--- src/rtl/rv0_bru_pkg.sv ---
// rv0_bru_pkg: shared opcode/funct3 encodings and the branch resolution record
//   rv_opcode_e    - major opcodes of interest to the branch unit
//   br_funct3_e    - BRANCH condition encodings
//   bru_res_t      - resolution record (fields sized for the widest XLEN)
//   is_ct()        - true for JAL/JALR/BRANCH opcodes
package rv0_bru_pkg;

    localparam int RES_W = 64;

    typedef enum logic [6:0] {
        OPC_BRANCH = 7'b1100011,
        OPC_JALR   = 7'b1100111,
        OPC_JAL    = 7'b1101111,
        OPC_OP_IMM = 7'b0010011
    } rv_opcode_e;

    typedef enum logic [2:0] {
        F3_BEQ  = 3'b000,
        F3_BNE  = 3'b001,
        F3_BLT  = 3'b100,
        F3_BGE  = 3'b101,
        F3_BLTU = 3'b110,
        F3_BGEU = 3'b111
    } br_funct3_e;

    typedef struct packed {
        logic             wen;
        logic [RES_W-1:0] wdata;
        logic             taken;
        logic [RES_W-1:0] target;
        logic             mispred;
        logic [RES_W-1:0] redirect;
        logic             exc;
    } bru_res_t;

    function automatic logic is_ct(input logic [6:0] opc);
        return opc == OPC_JAL || opc == OPC_JALR || opc == OPC_BRANCH;
    endfunction

endpackage

--- src/rtl/rv0_bru_eval.sv ---
// rv0_bru_eval: combinational control-transfer evaluation
//   insn_i/addr_i/rs1_i/rs2_i       - instruction, PC and operands
//   pred_taken_i/pred_target_i      - front-end prediction
//   res_o                           - resolved link data, target, taken, mispredict, exception
// Optional: RV0_BRU_MISALIGN_EXC_EN enables the instruction-address-misaligned exception.
module rv0_bru_eval
    import rv0_bru_pkg::*;
#(
    parameter int XLEN   = 32,
    parameter int IALIGN = 32
) (
    input  logic [31:0]     insn_i,
    input  logic [XLEN-1:0] addr_i,
    input  logic [XLEN-1:0] rs1_i,
    input  logic [XLEN-1:0] rs2_i,
    input  logic            pred_taken_i,
    input  logic [XLEN-1:0] pred_target_i,
    output bru_res_t        res_o
);

    logic [6:0]      opc;
    logic [2:0]      f3;
    logic [XLEN-1:0] imm_j, imm_i, imm_b, pc4, jalr_sum, tgt;
    logic            is_jal, is_jalr, is_br, eq, lt, ltu, cond, taken, mis, exc, mp;

    assign opc      = insn_i[6:0];
    assign f3       = insn_i[14:12];
    assign imm_j    = {{(XLEN-21){insn_i[31]}}, insn_i[31], insn_i[19:12], insn_i[20], insn_i[30:21], 1'b0};
    assign imm_i    = {{(XLEN-12){insn_i[31]}}, insn_i[31:20]};
    assign imm_b    = {{(XLEN-13){insn_i[31]}}, insn_i[31], insn_i[7], insn_i[30:25], insn_i[11:8], 1'b0};
    assign is_jal   = opc == OPC_JAL;
    assign is_jalr  = opc == OPC_JALR;
    assign is_br    = opc == OPC_BRANCH;
    assign pc4      = addr_i + XLEN'(4);
    assign jalr_sum = rs1_i + imm_i;
    assign tgt      = is_jal  ? addr_i + imm_j :
                      is_jalr ? {jalr_sum[XLEN-1:1], 1'b0} :
                      is_br   ? addr_i + imm_b : '0;
    assign eq       = rs1_i == rs2_i;
    assign lt       = $signed(rs1_i) < $signed(rs2_i);
    assign ltu      = rs1_i < rs2_i;
    // Reserved funct3 010/011 fall through to not-taken
    assign cond     = f3 == F3_BEQ  ? eq  :
                      f3 == F3_BNE  ? !eq :
                      f3 == F3_BLT  ? lt  :
                      f3 == F3_BGE  ? !lt :
                      f3 == F3_BLTU ? ltu :
                      f3 == F3_BGEU ? !ltu : 1'b0;
    assign taken    = is_jal || is_jalr || (is_br && cond);
    // Bit 0 of every target is already zero, so only IALIGN=32 can misalign
    assign mis      = (IALIGN == 32) && tgt[1];
`ifdef RV0_BRU_MISALIGN_EXC_EN
    assign exc      = taken && mis;
`else
    logic unused_mis;
    assign unused_mis = mis;
    assign exc      = 1'b0;
`endif
    assign mp       = !exc && ((taken != pred_taken_i) || (taken && tgt != pred_target_i));

    always_comb begin
        res_o          = '0;
        res_o.wen      = (is_jal || is_jalr) && !exc;
        res_o.wdata    = (is_jal || is_jalr) ? RES_W'(pc4) : '0;
        res_o.taken    = taken;
        res_o.target   = RES_W'(tgt);
        res_o.mispred  = mp;
        res_o.redirect = taken ? RES_W'(tgt) : RES_W'(pc4);
        res_o.exc      = exc;
    end

endmodule

--- src/rtl/rv0_bru.sv ---
// rv0_bru: pipelined branch/jump resolution unit with valid/ready handshake
//   clk_i, rst_ni                     - clock, async active-low reset
//   bru_flush_i                       - kill in-flight and incoming op
//   bru_valid_i/bru_ready_o           - op input handshake
//   bru_insn_i..bru_pred_target_i     - instruction, PC, operands, prediction
//   bru_valid_o/bru_ready_i           - resolution output handshake
//   bru_wen_o..bru_exc_o              - registered resolution
//   bru_br_cnt_o/bru_mp_cnt_o         - saturating resolved/mispredicted counters
// Optional: RV0_BRU_MISALIGN_EXC_EN (see rv0_bru_eval).
module rv0_bru
    import rv0_bru_pkg::*;
#(
    parameter int XLEN   = 32,
    parameter int IALIGN = 32,
    parameter int CNT_W  = 32
) (
    input  logic             clk_i,
    input  logic             rst_ni,
    input  logic             bru_flush_i,
    input  logic             bru_valid_i,
    output logic             bru_ready_o,
    input  logic [31:0]      bru_insn_i,
    input  logic [XLEN-1:0]  bru_addr_i,
    input  logic [XLEN-1:0]  bru_rdata1_i,
    input  logic [XLEN-1:0]  bru_rdata2_i,
    input  logic             bru_pred_taken_i,
    input  logic [XLEN-1:0]  bru_pred_target_i,
    output logic             bru_valid_o,
    input  logic             bru_ready_i,
    output logic             bru_wen_o,
    output logic [XLEN-1:0]  bru_wdata_o,
    output logic             bru_taken_o,
    output logic [XLEN-1:0]  bru_target_o,
    output logic             bru_mispred_o,
    output logic [XLEN-1:0]  bru_redirect_o,
    output logic             bru_exc_o,
    output logic [CNT_W-1:0] bru_br_cnt_o,
    output logic [CNT_W-1:0] bru_mp_cnt_o
);

    bru_res_t         res_d, res_q;
    logic             valid_q, ct_q, accept, hs;
    logic [CNT_W-1:0] br_cnt_d, br_cnt_q, mp_cnt_d, mp_cnt_q;

    rv0_bru_eval #(.XLEN(XLEN), .IALIGN(IALIGN)) u_eval (
        .insn_i        (bru_insn_i),
        .addr_i        (bru_addr_i),
        .rs1_i         (bru_rdata1_i),
        .rs2_i         (bru_rdata2_i),
        .pred_taken_i  (bru_pred_taken_i),
        .pred_target_i (bru_pred_target_i),
        .res_o         (res_d)
    );

    assign bru_ready_o = !valid_q || bru_ready_i;
    assign accept      = bru_valid_i && bru_ready_o && !bru_flush_i;
    // Only control-transfer ops that actually leave the unit are counted
    assign hs          = valid_q && bru_ready_i && !bru_flush_i && ct_q;
    assign br_cnt_d    = (hs && br_cnt_q != '1) ? br_cnt_q + CNT_W'(1) : br_cnt_q;
    assign mp_cnt_d    = (hs && res_q.mispred && mp_cnt_q != '1) ? mp_cnt_q + CNT_W'(1) : mp_cnt_q;

    always_ff @(posedge clk_i or negedge rst_ni) begin
        if (!rst_ni) begin
            valid_q  <= 1'b0;
            ct_q     <= 1'b0;
            res_q    <= '0;
            br_cnt_q <= '0;
            mp_cnt_q <= '0;
        end else begin
            br_cnt_q <= br_cnt_d;
            mp_cnt_q <= mp_cnt_d;
            if (bru_flush_i) begin
                valid_q <= 1'b0;
                ct_q    <= 1'b0;
                res_q   <= '0;
            end else if (accept) begin
                valid_q <= 1'b1;
                ct_q    <= is_ct(bru_insn_i[6:0]);
                res_q   <= res_d;
            end else if (bru_ready_i) begin
                valid_q <= 1'b0;
                ct_q    <= 1'b0;
                res_q   <= '0;
            end
        end
    end

    assign bru_valid_o    = valid_q;
    assign bru_wen_o      = res_q.wen;
    assign bru_wdata_o    = res_q.wdata[XLEN-1:0];
    assign bru_taken_o    = res_q.taken;
    assign bru_target_o   = res_q.target[XLEN-1:0];
    assign bru_mispred_o  = res_q.mispred;
    assign bru_redirect_o = res_q.redirect[XLEN-1:0];
    assign bru_exc_o      = res_q.exc;
    assign bru_br_cnt_o   = br_cnt_q;
    assign bru_mp_cnt_o   = mp_cnt_q;

    if (XLEN < RES_W) begin : g_hi
        logic unused_hi;
        assign unused_hi = ^{res_q.wdata[RES_W-1:XLEN], res_q.target[RES_W-1:XLEN],
                             res_q.redirect[RES_W-1:XLEN], res_d.wdata[RES_W-1:XLEN],
                             res_d.target[RES_W-1:XLEN], res_d.redirect[RES_W-1:XLEN]};
    end

endmodule

--- config.mk ---
export PLATFORM = ihp-sg13g2
export DESIGN_NAME = rv0_bru
export DESIGN_NICKNAME = d
export VERILOG_FILES = /design/src/rtl/rv0_bru_pkg.sv /design/src/rtl/rv0_bru_eval.sv /design/src/rtl/rv0_bru.sv
export SDC_FILE = /design/constraint.sdc
export NUM_CORES = 1
export LEC_CHECK = 0
export ABC_AREA = 1
export BUFFER_PORTS_ARGS = -buffer_cell sg13g2_buf_4
export CAP_MARGIN = 25
export CORE_MARGIN = 25
export CORE_UTILIZATION = 55
export DETAILED_ROUTE_END_ITERATION = 7
export GPL_ROUTABILITY_DRIVEN = 0
export HOLD_SLACK_MARGIN = 0.08
export PLACE_DENSITY = 0.86
export SYNTH_ARGS = -nofsm -noshare
export SYNTH_HDL_FRONTEND = slang
export SYNTH_SLANG_ARGS = --single-unit
--- constraint.sdc ---
create_clock -name clk_i -period 4.3 [get_ports clk_i]
set_clock_uncertainty 0.15 [all_clocks]
set_input_delay 0.43 -clock clk_i [delete_from_list [all_inputs] [get_ports clk_i]]
set_output_delay 0.43 -clock clk_i [all_outputs]
set_load 0.005 [all_outputs]
Word level (Yosys, flattened, before mapping) --
Cells that the tools add are included.
Operators by class: reduce and logical (&&, ||, !) cells 22, multiplexer cells 19, magnitude comparators 2, equal/unequal tests 13, $add $sub $neg 6
Operators by type and width (number):
- $mux W196 | 3
- $mux W32 | 5
- $add A32 B32 Y32 | 3
- $add A32 B1 Y32 const B | 2
- $lt A32 B32 Y1 | 2
- $ne A32 B32 Y1 const B | 2
- $add A32 B3 Y32 const B | 1
- $eq A32 B32 Y1 | 1
- $ne A32 B32 Y1 | 1
- $eq A7 B7 Y1 const B | 3
- $eq A3 B3 Y1 const B | 4
- $mux W1 | 11
- $logic_and A1 B1 Y1 | 10
- $logic_not A1 Y1 | 5
- $logic_or A1 B1 Y1 | 5
- $eq A3 B1 Y1 const B | 1
- $logic_not A3 Y1 | 1
- $reduce_bool A3 Y1 | 1
- $ne A1 B1 Y1 | 1
Storage, ports and cells: bits of input ports 166, word-level logic and storage cells 73, output and inout bits 166, bits in registers 166

Logic depth before layout (Yosys ltp) --
Gate-level depths: netlist of the first run.
depth after elaboration 14, mapped depth 39, mapped depth without buffers 37

Modules after synthesis --
From an unflattened synthesis of the first run, not the netlist that was laid out.
Second synthesis, totals: cells, all modules 2356, area total of the unflattened synthesis 26473.2 µm²
Modules (own cells, without submodules):
- rv0_bru | cells each 830, seq. area each 8132.1 µm², instances 1, area each 13702.3 µm²
- rv0_bru_eval | cells each 1526, seq. area each 0.0 µm², instances 1, area each 12770.8 µm²

Worst setup path after synthesis of the first run --
No wires, ideal clock.
path type input -> register, start input bru_addr_i[3], end register res_q, in the netlist bru_redirect_o[31], data arrival time 2.829 ns, path slack 1.195 ns, setup time 0.126 ns, cell stages on the path 33, data required time 4.024 ns, cells stage by stage buf_4 -> nand2_2 -> nor3_2 -> nand2_2 -> nor2_2 -> inv_1 -> nor2_2 -> inv_1 -> nor3_2 -> nand2_2 -> nor2_2 -> inv_1 -> nor2_2 -> inv_1 -> nor3_2 -> nand2_2 -> nor2_2 -> inv_1 -> nor2_2 -> inv_1 -> nor3_2 -> nand2_2 -> nor2_2 -> inv_2 -> nor3_2 -> nand2_2 -> nor2b_2 -> nand2_2 -> nor2_2 -> nand3_1 -> xnor2_1 -> a221oi_1 -> a21oi_1
Between the ends: longest elaborated chain between the ends 7, elaborated cells on any way between the ends 9
Ends and longest elaborated chain:
- start: declaration | line rv0_bru.sv:23 | input logic [XLEN-1:0] bru_addr_i,
- $add A32 B32 Y32 | line rv0_bru_eval.sv:38 | is_br ? addr_i + imm_b : '0;
- $mux W32 | line rv0_bru_eval.sv:38
- $mux W32 | line rv0_bru_eval.sv:37 | is_jalr ? {jalr_sum[XLEN-1:1], 1'b0} :
- $mux W32 | line rv0_bru_eval.sv:36 | assign tgt = is_jal ? addr_i + imm_j :
- $mux W32 (*) | line rv0_bru_eval.sv:68 | res_o.redirect = taken ? RES_W'(tgt) : RES_W'(pc4);
- $mux W196 (*) | line rv0_bru.sv:76 | end else if (accept) begin
- $mux W196 (*) | line rv0_bru.sv:72 | if (bru_flush_i) begin
- end signal: assignment | line rv0_bru.sv:79 | res_q <= res_d;
- end: declaration | line rv0_bru.sv:41 | bru_res_t res_d, res_q;
Mark *: on every way between the ends. The rest lies on a longest branch, timed or not. A chain may end at the register's enable or synchronous reset.

Final worst setup path of the first run --
start input bru_addr_i[2], end register res_q, in the netlist bru_redirect_o[31]
Same word-level chain as after synthesis.

==> impl_results.html, run 1 <==
<table>
<tr><th>Metric</th><th>Value</th></tr>
<tr><th colspan="2">Logic synthesis</th></tr>
<tr><td>Most instantiated cells after synthesis</td><td>461 x nand2_1, 336 x inv_1, 181 x nor2_1</td></tr>
<tr><td>Count leader, synth</td><td>nand2_1</td></tr>
<tr><td>Post-Synthesis Mean Instance Area</td><td>11.7 um2</td></tr>
<tr><td>Cells after synthesis</td><td>2,087</td></tr>
<tr><td>Largest cells by area after synthesis</td><td>dfrbpq_1 33%, nand2_1 14%, inv_1 7.5%, xnor2_1 6.4%, o21ai_1 5.9%</td></tr>
<tr><td>Warning count from the yosys run</td><td>1</td></tr>
<tr><td>Cell type contributing the most total cell area after synthesis</td><td>dfrbpq_1</td></tr>
<tr><td>Post-synthesis net count</td><td>2,253</td></tr>
<tr><td>Dominant register cell in the synthesized netlist</td><td>dfrbpq_1</td></tr>
<tr><td>Sequential element share of the synthesized area</td><td>0.331</td></tr>
<tr><td>Netlist Area Pre-Place</td><td>24,400 um2</td></tr>
<tr><td>Share of the synthesized area in the top cell type</td><td>0.331</td></tr>
<tr><td>FF+latch count, synth</td><td>165</td></tr>
<tr><td>Post-synth cell types</td><td>34</td></tr>
<tr><th colspan="2">Power and ir drop</th></tr>
<tr><td>Combinational Power Share</td><td>0.134</td></tr>
<tr><td>Internal portion of total power</td><td>3400 uW</td></tr>
<tr><td>Power consumption</td><td>4260 uW</td></tr>
<tr><td>Portion of total power attributed to the clock network</td><td>0.379</td></tr>
<tr><td>Reported net switching power</td><td>852 uW</td></tr>
<tr><td>Switching fraction of total power</td><td>0.200</td></tr>
<tr><td>Worst vdd ir</td><td>6.97 mV</td></tr>
<tr><td>Reported leakage power</td><td>1.04 uW</td></tr>
<tr><td>Power density over the cells</td><td>139 nW/um2</td></tr>
<tr><td>Sequential Power Share</td><td>0.487</td></tr>
<tr><th colspan="2">Final layout</th></tr>
<tr><td>Sequential cell area</td><td>8080 um2</td></tr>
<tr><td>Area of the multi-input gates</td><td>13,500 um2</td></tr>
<tr><td>Filler cell count in the final layout</td><td>2,168</td></tr>
<tr><td>Share of layout cells above drive strength 1</td><td>0.190</td></tr>
<tr><td>Synth-to-Final Area Change</td><td>24.9%</td></tr>
<tr><td>Nets@finish</td><td>2,625</td></tr>
<tr><td>Number of diodes added for antenna fixing</td><td>0</td></tr>
<tr><th colspan="2">Routing</th></tr>
<tr><td>DR iter-0 viols</td><td>1,203</td></tr>
<tr><td>DR WL Metal3</td><td>29.5 mm</td></tr>
<tr><td>Average routed wire per standard cell</td><td>26.8 um</td></tr>
<tr><td>Avg Vias per Cell</td><td>5.89</td></tr>
<tr><td>Number of iterations in the first detailed-routing pass</td><td>5</td></tr>
<tr><td>Metal2 layer wirelength in the final routing</td><td>32.5 mm</td></tr>
<tr><td>Routed wire length on Metal4</td><td>4.09 mm</td></tr>
<tr><td>Top Layer Used</td><td>Metal5</td></tr>
<tr><td>Via Count</td><td>14,500</td></tr>
<tr><td>DRC violation count after routing</td><td>0</td></tr>
<tr><td>Post-route ant nets</td><td>0</td></tr>
<tr><td>Total detailed-routing wirelength</td><td>66.1 mm</td></tr>
<tr><th colspan="2">STA</th></tr>
<tr><td>Fin. max-slew vios</td><td>0</td></tr>
<tr><td>Highest attainable clock frequency</td><td>270 MHz</td></tr>
<tr><td>Number of max-fanout violations in the final report</td><td>1</td></tr>
<tr><td>Actual transition at the worst max-transition pin</td><td>385 ps</td></tr>
<tr><td>Sum Neg Setup Slack</td><td>0 ps</td></tr>
<tr><td>Setup-violating endpoint count in the final report</td><td>0</td></tr>
<tr><td>RSZ-0062 raised after global routing</td><td>false</td></tr>
<tr><td>Tightest slew margin relative to the limit</td><td>0.847</td></tr>
<tr><td>Final Hold Vio Count</td><td>0</td></tr>
<tr><td>Min Tclk post-route</td><td>3710 ps</td></tr>
<tr><td>Period utilization</td><td>0.862</td></tr>
<tr><th colspan="2">Worst setup path</th></tr>
<tr><td>Cell at the slowest stage of the critical path</td><td>dlygate4sd3_1</td></tr>
<tr><td>Start point of the critical path</td><td>bru_addr_i[2]</td></tr>
<tr><td>Slowest cell delay on critical path</td><td>360 ps</td></tr>
<tr><td>Crit path buffers/inverters</td><td>10</td></tr>
<tr><td>Maximum fanout along the worst path</td><td>7</td></tr>
<tr><td>CP arrival</td><td>3800 ps</td></tr>
<tr><td>Critical path endpoint category</td><td>flip-flop</td></tr>
<tr><td>Start of the worst register-to-register path</td><td>bru_mp_cnt_o[0]</td></tr>
<tr><td>Critical Path Start Type</td><td>primary input</td></tr>
<tr><td>Setup CP Type</td><td>in -&gt; reg</td></tr>
<tr><td>Required time at the worst-slack endpoint</td><td>4390 ps</td></tr>
<tr><td>Delay-heaviest family, CP</td><td>simple AND/OR/NAND/NOR gates</td></tr>
<tr><td>Most frequent cell on the critical path</td><td>nor2_2</td></tr>
<tr><th colspan="2">CTS</th></tr>
<tr><td>Clock slew seen by the registers of the worst setup and hold paths</td><td>30 ps</td></tr>
<tr><td>Deepest clock path buffer count</td><td>3</td></tr>
<tr><td>Number of buffers inserted to repair setup after CTS</td><td>0</td></tr>
<tr><td>Clock tree from TritonCTS</td><td>done</td></tr>
<tr><td>Root Driver</td><td>buf_8</td></tr>
<tr><td>Number of sinks handled by clock tree synthesis</td><td>165</td></tr>
<tr><td>Worst-skew pair later-pin latency</td><td>370 ps</td></tr>
<tr><td>CTS H-Tree Depth</td><td>5</td></tr>
<tr><td>TritonCTS buffer count</td><td>49</td></tr>
<tr><th colspan="2">Floorplanning</th></tr>
<tr><td>Row Count</td><td>55</td></tr>
<tr><td>Die area</td><td>68,000 um2</td></tr>
<tr><td>Initial standard-cell utilization of the core</td><td>0.559</td></tr>
<tr><td>Y dimension of the die</td><td>261 um</td></tr>
<tr><td>Die extent in x</td><td>261 um</td></tr>
<tr><td>I/O pin cnt</td><td>332</td></tr>
<tr><td>Core Box Area</td><td>43,700 um2</td></tr>
<tr><td>Tap cell count</td><td>0</td></tr>
<tr><th colspan="2">Global routing</th></tr>
<tr><td>Vias in the first global route</td><td>14,100</td></tr>
<tr><td>Initial antenna violation count</td><td>0</td></tr>
<tr><td>Total gr overflow</td><td>0</td></tr>
<tr><td>First-pass GRT wire length</td><td>99.5 mm</td></tr>
<tr><td>Pin count of the biggest net entering global routing</td><td>17</td></tr>
<tr><td>Overall Global Routing Usage</td><td>0.126</td></tr>
<tr><th colspan="2">Hold path</th></tr>
<tr><td>Hold Path Class</td><td>in -&gt; async</td></tr>
<tr><th colspan="2">Status</th></tr>
<tr><td>Result of the run</td><td>complete, but fails checks</td></tr>
<tr><td>Violations in the final reports</td><td>max-fanout violations</td></tr>
<tr><th colspan="2">Run</th></tr>
<tr><td>Total of max-cap violations</td><td>0</td></tr>
<tr><th colspan="2">Placement</th></tr>
<tr><td>Port Buf Inserts</td><td>330</td></tr>
<tr><td>Post-detailed-placement half-perimeter wirelength</td><td>56.2 mm</td></tr>
</table>
[logic make-up (layout without fill, tap and decap cells)]
group	after synthesis	count (layout)	share of synthesized area
XOR/XNOR	166	166	0.0987
buffers and inverters	448	823	0.116
flip-flops	165	165	0.331
other	1	1	0.000297
AO/OA/AOI/OAI	337	337	0.130
AND/OR/NAND/NOR	970	970	0.323
[through the flow]
step	std cells	area, um2	hold slack, ps	setup slack, ps	utilization
CTS	2462	30500	91.1	626	0.698
global placement	2407	29000	133	686	0.663
floorplan	2087	24400	123	1190	-
finish	2462	30500	110	592	0.698
detailed placement	2407	29000	136	545	0.663
global route	2462	30500	86.3	303	0.698
[what timing repair did]
action	in CTS	in global routing
endpoints found under the hold margin	2	0
gates resized for setup	0	0
hold buffers	1	0
[sequential cells by signal, indices dropped and copies added (netlist names)]
register / cells
bru_mispred_o: 1
bru_br_cnt_o: 32
bru_mp_cnt_o: 32
bru_wen_o: 1
bru_wdata_o: 32
bru_target_o: 32
ct_q: 1
bru_redirect_o: 32
bru_valid_o: 1
bru_taken_o: 1
[placed cells by master (no fill, tap or decap), types with 3 or more instances in the layout]
| master | count |
|---|---|
| buf_4 | 330 |
| nor3_1 | 23 |
| or2_1 | 4 |
| and2_1 | 20 |
| nand3b_1 | 5 |
| nor2b_1 | 23 |
| xor2_1 | 59 |
| o21ai_1 | 158 |
| buf_1 | 88 |
| xnor2_1 | 107 |
| a22oi_1 | 51 |
| nor2b_2 | 5 |
| buf_8 | 33 |
| nor2_2 | 25 |
| nor3_2 | 9 |
| nand3_1 | 128 |
| nor2_1 | 181 |
| a21o_1 | 5 |
| a21oi_1 | 120 |
| inv_2 | 11 |
| nor4_1 | 5 |
| a221oi_1 | 3 |
| buf_16 | 16 |
| nand2b_1 | 29 |
| nand2_2 | 35 |
| and3_1 | 5 |
| nand2_1 | 461 |
| nand4_1 | 11 |
| dfrbpq_1 | 165 |
| inv_1 | 341 |
[power groups by stage]
stage / logic, uW / clock network [uW] / registers, uW
5_1_grt: 631 / 1680 / 2070
6_report: 572 / 1610 / 2070
3_3_place_gp: 542 / 0 / 2090
3_5_place_dp: 560 / 0 / 2090
2_1_floorplan: 340 / 0 / 2090
4_1_cts: 563 / 1610 / 2070
[worst paths after layout]
kind / slack (ps) / cells past startpoint / endpoint
min in group clk_i: 110 / 3 / bru_redirect_o[0]
hold / removal: 110 / 1 / bru_br_cnt_o[15]
setup reg to reg: 660 / 30 / bru_mp_cnt_o[21]
setup / recovery: 590 / 35 / bru_redirect_o[31]
max in group asynchronous: 2640 / 6 / bru_wdata_o[26]
hold reg to reg: 150 / 2 / bru_target_o[16]
[layer usage]
metal / vias to the layer above / track usage
Metal5: - / 0
Metal1: 7375 / -
Metal4: 9 / 0.00834
Metal3: 576 / 0.199
Metal2: 6547 / 0.307
[area by class of cell]
class,count,share of cell area
Clock inverter,5,0.000892
Timing Repair Buffer,419,0.178
Sequential cell,165,0.265
Inverter,350,0.0641
Tie cell,1,0.000238
Clock buffer,49,0.0493
Multi-Input combinational cell,1473,0.442
Note: power is estimated with default switching activity, not from simulation.
==> inputs of run 2 (changes only) <==
--- a/config.mk
+++ b/config.mk
@@ -8,12 +8,14 @@
 export ABC_AREA = 1
 export BUFFER_PORTS_ARGS = -buffer_cell sg13g2_buf_4
 export CAP_MARGIN = 25
+export CELL_PAD_IN_SITES_DETAIL_PLACEMENT = 1
+export CELL_PAD_IN_SITES_GLOBAL_PLACEMENT = 1
 export CORE_MARGIN = 25
-export CORE_UTILIZATION = 55
+export CORE_UTILIZATION = 42
 export DETAILED_ROUTE_END_ITERATION = 7
 export GPL_ROUTABILITY_DRIVEN = 0
 export HOLD_SLACK_MARGIN = 0.08
-export PLACE_DENSITY = 0.86
+export PLACE_DENSITY = 0.88
 export SYNTH_ARGS = -nofsm -noshare
 export SYNTH_HDL_FRONTEND = slang
 export SYNTH_SLANG_ARGS = --single-unit
==> impl_results.html, run 2 (synthesis gave the netlist of run 1 again) <==
<table>
<tr><th>Metric</th><th>Value</th></tr>
<tr><th colspan="2">Floorplanning</th></tr>
<tr><td>Row Count</td><td>63 (+15%)</td></tr>
<tr><td>Die extent in x</td><td>291 um (+12%)</td></tr>
<tr><td>I/O pin cnt</td><td>332 (unchanged)</td></tr>
<tr><td>Initial standard-cell utilization of the core</td><td>0.426 (-0.132)</td></tr>
<tr><td>Y dimension of the die</td><td>291 um (+12%)</td></tr>
<tr><td>Tap cell count</td><td>0 (unchanged)</td></tr>
<tr><td>Core Box Area</td><td>57,300 um2 (+31%)</td></tr>
<tr><td>Die area</td><td>84,800 um2 (+25%)</td></tr>
<tr><th colspan="2">Placement</th></tr>
<tr><td>Port Buf Inserts</td><td>330 (unchanged)</td></tr>
<tr><td>Placed instance area</td><td>29,000 um2 (about the same)</td></tr>
<tr><td>Number of cells after detailed placement</td><td>2,406 (-0.042%)</td></tr>
<tr><td>Post-detailed-placement half-perimeter wirelength</td><td>64.2 mm (+14%)</td></tr>
<tr><th colspan="2">STA</th></tr>
<tr><td>Tightest slew margin relative to the limit</td><td>0.815 (-0.0315)</td></tr>
<tr><td>Actual transition at the worst max-transition pin</td><td>464 ps (+78.9 ps)</td></tr>
<tr><td>Min Tclk post-route</td><td>4080 ps (+371 ps)</td></tr>
<tr><td>Fin. max-slew vios</td><td>0 (unchanged)</td></tr>
<tr><td>Highest attainable clock frequency</td><td>245 MHz (-9.1%)</td></tr>
<tr><td>Setup-violating endpoint count in the final report</td><td>0 (unchanged)</td></tr>
<tr><td>WHS</td><td>109 ps (-1.10 ps)</td></tr>
<tr><td>Period utilization</td><td>0.949 (+0.0863)</td></tr>
<tr><td>Final Hold Vio Count</td><td>0 (unchanged)</td></tr>
<tr><td>Number of max-fanout violations in the final report</td><td>1 (unchanged)</td></tr>
<tr><th colspan="2">Routing</th></tr>
<tr><td>Via Count</td><td>14,500 (+0.17%)</td></tr>
<tr><td>DRC violation count after routing</td><td>0 (unchanged)</td></tr>
<tr><td>Average routed wire per standard cell</td><td>31.1 um (+16%)</td></tr>
<tr><td>Post-route ant nets</td><td>0 (unchanged)</td></tr>
<tr><td>Number of iterations in the first detailed-routing pass</td><td>5 (unchanged)</td></tr>
<tr><td>DR iter-0 viols</td><td>812 (-33%)</td></tr>
<tr><td>Total detailed-routing wirelength</td><td>76.7 mm (+16%)</td></tr>
<tr><td>Avg Vias per Cell</td><td>5.89 (about the same)</td></tr>
<tr><th colspan="2">CTS</th></tr>
<tr><td>Worst-skew pair later-pin latency</td><td>380 ps (about the same)</td></tr>
<tr><td>Clock slew seen by the registers of the worst setup and hold paths</td><td>30 ps (about the same)</td></tr>
<tr><td>Root Driver</td><td>buf_8</td></tr>
<tr><td>Number of sinks handled by clock tree synthesis</td><td>165 (unchanged)</td></tr>
<tr><td>Deepest clock path buffer count</td><td>3 (unchanged)</td></tr>
<tr><td>Clock tree from TritonCTS</td><td>done</td></tr>
<tr><td>CTS H-Tree Depth</td><td>5 (unchanged)</td></tr>
<tr><td>TritonCTS buffer count</td><td>49 (unchanged)</td></tr>
<tr><th colspan="2">Final layout</th></tr>
<tr><td>Most common library cell in the layout ignoring fill and taps</td><td>nand2_1</td></tr>
<tr><td>Nets@finish</td><td>2,629 (+0.15%)</td></tr>
<tr><td>Highest-count cells in the layout ignoring fill and taps</td><td>460 x nand2_1, 341 x inv_1, 331 x buf_4</td></tr>
<tr><td>Post-route insts no fill</td><td>2,466 (+0.16%)</td></tr>
<tr><td>Share of layout cells above drive strength 1</td><td>0.193 (+0.00253)</td></tr>
<tr><td>Final standard cell utilization of the core</td><td>0.534 (-0.164)</td></tr>
<tr><td>Synth-to-Final Area Change</td><td>25.1%</td></tr>
<tr><td>Final design instance area without fill</td><td>30,600 um2 (+0.16%)</td></tr>
<tr><td>Number of diodes added for antenna fixing</td><td>0 (unchanged)</td></tr>
<tr><th colspan="2">Global routing</th></tr>
<tr><td>Overall Global Routing Usage</td><td>0.117 (-0.00896)</td></tr>
<tr><td>Pin count of the biggest net entering global routing</td><td>17 (unchanged)</td></tr>
<tr><td>Initial antenna violation count</td><td>0 (unchanged)</td></tr>
<tr><td>First-pass GRT wire length</td><td>113 mm (+14%)</td></tr>
<tr><td>Vias in the first global route</td><td>15,100 (+7.5%)</td></tr>
<tr><td>Total gr overflow</td><td>0 (unchanged)</td></tr>
<tr><th colspan="2">Worst setup path</th></tr>
<tr><td>Critical path endpoint category</td><td>flip-flop</td></tr>
<tr><td>Crit path buffers/inverters</td><td>8 (-2)</td></tr>
<tr><td>Setup CP Type</td><td>reg -&gt; reg</td></tr>
<tr><td>Most frequent cell on the critical path</td><td>nor2_2</td></tr>
<tr><td>Delay-heaviest family, CP</td><td>simple AND/OR/NAND/NOR gates</td></tr>
<tr><td>Slowest cell delay on critical path</td><td>230 ps (-130 ps)</td></tr>
<tr><td>Maximum fanout along the worst path</td><td>8 (+1)</td></tr>
<tr><td>Critical Path Start Type</td><td>flip-flop</td></tr>
<tr><td>CP arrival</td><td>4170 ps (+370 ps)</td></tr>
<tr><td>Cell at the slowest stage of the critical path</td><td>dfrbpq_1</td></tr>
<tr><td>Required time at the worst-slack endpoint</td><td>4390 ps (about the same)</td></tr>
<tr><th colspan="2">Run</th></tr>
<tr><td>Total of max-cap violations</td><td>0 (unchanged)</td></tr>
<tr><th colspan="2">Power and ir drop</th></tr>
<tr><td>Power density over the cells</td><td>140 nW/um2 (+0.55%)</td></tr>
<tr><td>Reported leakage power</td><td>1.58 uW (+52%)</td></tr>
<tr><td>Worst vdd ir</td><td>2.76 mV (-60%)</td></tr>
<tr><td>Power consumption</td><td>4290 uW (+0.71%)</td></tr>
<tr><th colspan="2">Status</th></tr>
<tr><td>Result of the run</td><td>complete, but fails checks</td></tr>
<tr><td>Violations in the final reports</td><td>max-fanout violations</td></tr>
<tr><th colspan="2">Hold path</th></tr>
<tr><td>Hold Path Class</td><td>in -&gt; async</td></tr>
</table>
-- run 2: cell count changes in the layout (fill, tap and decap cells not counted) --
cell,change
buf_1,-2
buf_4,+1
nand2_2,+1
buf_2,+5
nand2_1,-1
-- run 2: path summary, 6_finish.rpt --
path | startpoint | endpoint | slack [ps] | cells past startpoint
min reg2reg | bru_mp_cnt_o[24] | bru_mp_cnt_o[24] | 150 | 1
max in group asynchronous | rst_ni | bru_redirect_o[21] | 2880 | 5
min | rst_ni | bru_br_cnt_o[19] | 110 | 1
max reg2reg | bru_br_cnt_o[0] | bru_br_cnt_o[18] | 220 | 38
max | bru_br_cnt_o[0] | bru_br_cnt_o[18] | 220 | 38
min in group clk_i | bru_addr_i[1] | bru_wdata_o[1] | 120 | 3
-- run 2: repair_timing --
| action | in CTS | in global routing |
|---|---|---|
| resized for setup | 0 | 5 |
| setup endpoints to repair | 0 | 20 |
| hold endpoints to repair | 2 | 0 |
| hold buffers | 1 | 0 |
| setup buffers | 0 | 5 |
-- run 2: per-stage QoR --
stage          setup TNS (ps)  setup slack [ps]
2_1_floorplan               0              1190
3_3_place_gp                0               443
3_5_place_dp                0               416
4_1_cts                     0              27.1
5_1_grt                 -37.6             -30.4
6_report                    0               221
-- run 2: metal layers --
metal | vias to the layer above | track usage | wire length [um]
Metal1 | 7398 | - | -
Metal2 | 6857 | 0.289 | 40600
Metal3 | 273 | 0.184 | 33900
Metal4 | 3 | 0.00385 | 2110
Metal5 | - | 0 | 17
-- run 2: report_power, final --
group | switching (uW) | internal [uW]
Sequential | 9.73 | 2060
Combinational | 350 | 235
Clock | 521 | 1110
-- run 2: worst reg2reg max path, delay by kind of cell (launching register included) --
kind | cells | stage delay (ps)
xor gates and xnor gates | 1 | 120
buffers and inverters | 8 | 570
DFF | 1 | 230
and+or+nand+nor | 29 | 2860
-- run 2: area by class of cell --
| class | instances | area, um2 |
|---|---|---|
| Multi-Input combinational cell | 1473 | 13500 |
| Inverter | 350 | 1960 |
| Sequential cell | 165 | 8080 |
| Fill cell | 4293 | 26700 |
| Tie cell | 1 | 7.26 |
| Clock buffer | 49 | 1500 |
| Timing Repair Buffer | 423 | 5490 |
| Clock inverter | 5 | 27.2 |
==> inputs of run 3 (changes only) <==
--- a/config.mk
+++ b/config.mk
@@ -10,6 +10,7 @@
 export CAP_MARGIN = 25
 export CELL_PAD_IN_SITES_DETAIL_PLACEMENT = 1
 export CELL_PAD_IN_SITES_GLOBAL_PLACEMENT = 1
+export CORE_ASPECT_RATIO = 0.7
 export CORE_MARGIN = 25
 export CORE_UTILIZATION = 42
 export DETAILED_ROUTE_END_ITERATION = 7
==> impl_results.html, run 3 (synthesis gave the netlist of run 1 again) <==
<table>
<tr><th>Metric</th><th>Value</th></tr>
<tr><th colspan="2">Status</th></tr>
<tr><td>Result of the run</td><td>complete, but fails checks</td></tr>
<tr><td>Violations in the final reports</td><td>max-fanout violations</td></tr>
<tr><th colspan="2">Placement</th></tr>
<tr><td>Port Buf Inserts</td><td>330 (unchanged)</td></tr>
<tr><td>Placed instance area</td><td>28,900 um2 (about the same)</td></tr>
<tr><td>Worst slack after detailed placement</td><td>249 ps (-168 ps)</td></tr>
<tr><td>Post-detailed-placement half-perimeter wirelength</td><td>66.4 mm (+3.5%)</td></tr>
<tr><th colspan="2">STA</th></tr>
<tr><td>Number of max-fanout violations in the final report</td><td>1 (unchanged)</td></tr>
<tr><td>Final setup slack of the worst path</td><td>410 ps (+189 ps)</td></tr>
<tr><td>Tightest slew margin relative to the limit</td><td>0.846 (+0.0310)</td></tr>
<tr><td>Actual transition at the worst max-transition pin</td><td>386 ps (-77.8 ps)</td></tr>
<tr><td>Fin. max-slew vios</td><td>0 (unchanged)</td></tr>
<tr><td>Final Hold Vio Count</td><td>0 (unchanged)</td></tr>
<tr><td>Min Tclk post-route</td><td>3890 ps (-189 ps)</td></tr>
<tr><td>RSZ-0062 raised after global routing</td><td>false</td></tr>
<tr><td>Period utilization</td><td>0.905 (-0.0439)</td></tr>
<tr><td>Highest attainable clock frequency</td><td>257 MHz (+4.9%)</td></tr>
<tr><td>Setup-violating endpoint count in the final report</td><td>0 (unchanged)</td></tr>
<tr><td>WHS</td><td>147 ps (+38.1 ps)</td></tr>
<tr><td>Sum Neg Setup Slack</td><td>0 ps (unchanged)</td></tr>
<tr><th colspan="2">Floorplanning</th></tr>
<tr><td>Core Box Area</td><td>56,500 um2 (-1.3%)</td></tr>
<tr><td>Tap cell count</td><td>0 (unchanged)</td></tr>
<tr><td>Die area</td><td>85,100 um2 (+0.45%)</td></tr>
<tr><td>Row Count</td><td>52 (-17%)</td></tr>
<tr><td>Initial standard-cell utilization of the core</td><td>0.432 (+0.00568)</td></tr>
<tr><td>I/O pin cnt</td><td>332 (unchanged)</td></tr>
<tr><td>Die extent in x</td><td>338 um (+16%)</td></tr>
<tr><td>Y dimension of the die</td><td>252 um (-14%)</td></tr>
<tr><th colspan="2">Routing</th></tr>
<tr><td>Via Count</td><td>14,600 (+0.54%)</td></tr>
<tr><td>DR WL Metal3</td><td>35.3 mm (+4.1%)</td></tr>
<tr><td>Number of iterations in the first detailed-routing pass</td><td>5 (unchanged)</td></tr>
<tr><td>Routed wire length on Metal4</td><td>2.13 mm (+1.1%)</td></tr>
<tr><td>Avg Vias per Cell</td><td>5.94 (+0.74%)</td></tr>
<tr><td>Metal2 layer wirelength in the final routing</td><td>42.5 mm (+4.7%)</td></tr>
<tr><td>Average routed wire per standard cell</td><td>32.5 um (+4.6%)</td></tr>
<tr><td>Post-route ant nets</td><td>0 (unchanged)</td></tr>
<tr><td>Top Layer Used</td><td>Metal5</td></tr>
<tr><td>DRC violation count after routing</td><td>0 (unchanged)</td></tr>
<tr><td>Total detailed-routing wirelength</td><td>80.0 mm (+4.4%)</td></tr>
<tr><td>DR iter-0 viols</td><td>1,069 (+32%)</td></tr>
<tr><th colspan="2">Power and ir drop</th></tr>
<tr><td>Internal portion of total power</td><td>3950 uW (+16%)</td></tr>
<tr><td>Reported leakage power</td><td>1.52 uW (-4.0%)</td></tr>
<tr><td>Sequential Power Share</td><td>0.418 (-0.065)</td></tr>
<tr><td>Portion of total power attributed to the clock network</td><td>0.462 (+0.082)</td></tr>
<tr><td>Switching fraction of total power</td><td>0.204 (-0.00188)</td></tr>
<tr><td>Worst vdd ir</td><td>4.65 mV (+68%)</td></tr>
<tr><td>Combinational Power Share</td><td>0.120 (-0.017)</td></tr>
<tr><td>Reported net switching power</td><td>1010 uW (+15%)</td></tr>
<tr><td>Power density over the cells</td><td>159 nW/um2 (+13%)</td></tr>
<tr><th colspan="2">Worst setup path</th></tr>
<tr><td>Slowest cell delay on critical path</td><td>240 ps (about the same)</td></tr>
<tr><td>CP arrival</td><td>3890 ps (-280 ps)</td></tr>
<tr><td>Setup CP Type</td><td>reg -&gt; reg</td></tr>
<tr><td>Critical Path Start Type</td><td>flip-flop</td></tr>
<tr><td>Cell at the slowest stage of the critical path</td><td>dfrbpq_1</td></tr>
<tr><td>Required time at the worst-slack endpoint</td><td>4300 ps (-90 ps)</td></tr>
<tr><td>Most frequent cell on the critical path</td><td>nand2_2</td></tr>
<tr><td>Maximum fanout along the worst path</td><td>8 (unchanged)</td></tr>
<tr><td>Critical path endpoint category</td><td>flip-flop</td></tr>
<tr><th colspan="2">Final layout</th></tr>
<tr><td>Final design instance area without fill</td><td>31,200 um2 (+2.1%)</td></tr>
<tr><td>Share of layout cells above drive strength 1</td><td>0.191 (-0.00164)</td></tr>
<tr><td>Highest-count cells in the layout ignoring fill and taps</td><td>461 x nand2_1, 341 x inv_1, 330 x buf_4</td></tr>
<tr><td>Most common library cell in the layout ignoring fill and taps</td><td>nand2_1</td></tr>
<tr><td>Final standard cell utilization of the core</td><td>0.552 (+0.0187)</td></tr>
<tr><td>Synth-to-Final Area Change</td><td>27.8%</td></tr>
<tr><td>Number of diodes added for antenna fixing</td><td>0 (unchanged)</td></tr>
<tr><td>Nets@finish</td><td>2,624 (-0.19%)</td></tr>
<tr><th colspan="2">CTS</th></tr>
<tr><td>TritonCTS buffer count</td><td>49 (unchanged)</td></tr>
<tr><td>Worst-skew pair later-pin latency</td><td>290 ps (-90 ps)</td></tr>
<tr><td>Number of sinks handled by clock tree synthesis</td><td>165 (unchanged)</td></tr>
<tr><td>Clock slew seen by the registers of the worst setup and hold paths</td><td>20 ps (about the same)</td></tr>
<tr><td>CTS H-Tree Depth</td><td>5 (unchanged)</td></tr>
<tr><td>Root Driver</td><td>buf_16</td></tr>
<tr><td>Deepest clock path buffer count</td><td>3 (unchanged)</td></tr>
<tr><td>Clock tree from TritonCTS</td><td>done</td></tr>
<tr><th colspan="2">Run</th></tr>
<tr><td>Total of max-cap violations</td><td>0 (unchanged)</td></tr>
<tr><th colspan="2">Hold path</th></tr>
<tr><td>Hold Path Class</td><td>reg -&gt; reg</td></tr>
<tr><th colspan="2">Global routing</th></tr>
<tr><td>Total gr overflow</td><td>0 (unchanged)</td></tr>
<tr><td>Pin count of the biggest net entering global routing</td><td>17 (unchanged)</td></tr>
<tr><td>First-pass GRT wire length</td><td>118 mm (+3.9%)</td></tr>
<tr><td>Vias in the first global route</td><td>15,500 (+2.5%)</td></tr>
<tr><td>Overall Global Routing Usage</td><td>0.121 (+0.00429)</td></tr>
<tr><td>Initial antenna violation count</td><td>0 (unchanged)</td></tr>
</table>
run 3: changes by cell type in the layout (fill, tap and decap cells not counted), sizes merged:
cell | previous run | this run
buf | 471 | 467
dlygate4sd3 | 1 | 0
run 3: worst max-delay path: cells and delay by family (launching register included):
family	cells	cell delay (ps)
AND/OR/NAND/NOR	24	2500
buffers and inverters	6	740
flip-flops	1	240
XOR/XNOR	1	120
run 3: final cells by class:
type                       count  area (um2)
fill                        4185       25300
multi-input combinational   1473       13500
sequential                   165        8080
timing repair buffer         418        5430
clock buffer                  49        2220
inverter                     350        1960
clock inverter                 5        27.2
tie                            1        7.26
run 3: layer usage:
metal / up-vias / track usage
Metal1: 7381 / -
Metal2: 6882 / 0.299
Metal3: 342 / 0.193
Metal4: 4 / 0.00314
Metal5: - / 0
run 3: timing repair:
| item | 4_1_cts | 5_1_grt |
|---|---|---|
| setup buffers | 0 | 2 |
| hold buffers | 0 | 0 |
| resized for setup | 0 | 1 |
| setup endpoints to repair | 0 | 2 |
run 3: power by group through the flow:
| stage | logic, uW | registers [uW] | clock network [uW] |
|---|---|---|---|
| after floorplan | 340 | 2090 | 0 |
| after global placement | 560 | 2090 | 0 |
| after detailed placement | 582 | 2090 | 0 |
| after CTS | 588 | 2080 | 2300 |
| after global routing | 657 | 2080 | 2360 |
| final | 593 | 2080 | 2290 |
run 3: metrics by stage:
| step | power [uW] | std cells |
|---|---|---|
| after global routing | 5100 | 2461 |
| after global placement | 2650 | 2405 |
| after detailed placement | 2670 | 2405 |
| final | 4960 | 2461 |
| after floorplan | 2430 | 2087 |
| after CTS | 4960 | 2459 |
run 3: path summary, 6_finish.rpt:
kind                       slack, ps  depth (start not counted)              from               end
min in group asynchronous        220                          1            rst_ni   bru_mp_cnt_o[9]
max in group asynchronous       2690                          5            rst_ni   bru_wdata_o[25]
setup / recovery                 410                         31   bru_mp_cnt_o[0]  bru_mp_cnt_o[27]
hold reg to reg                  150                          1  bru_mp_cnt_o[24]  bru_mp_cnt_o[24]
hold / removal                   150                          1  bru_mp_cnt_o[24]  bru_mp_cnt_o[24]
setup reg to reg                 410                         31   bru_mp_cnt_o[0]  bru_mp_cnt_o[27]
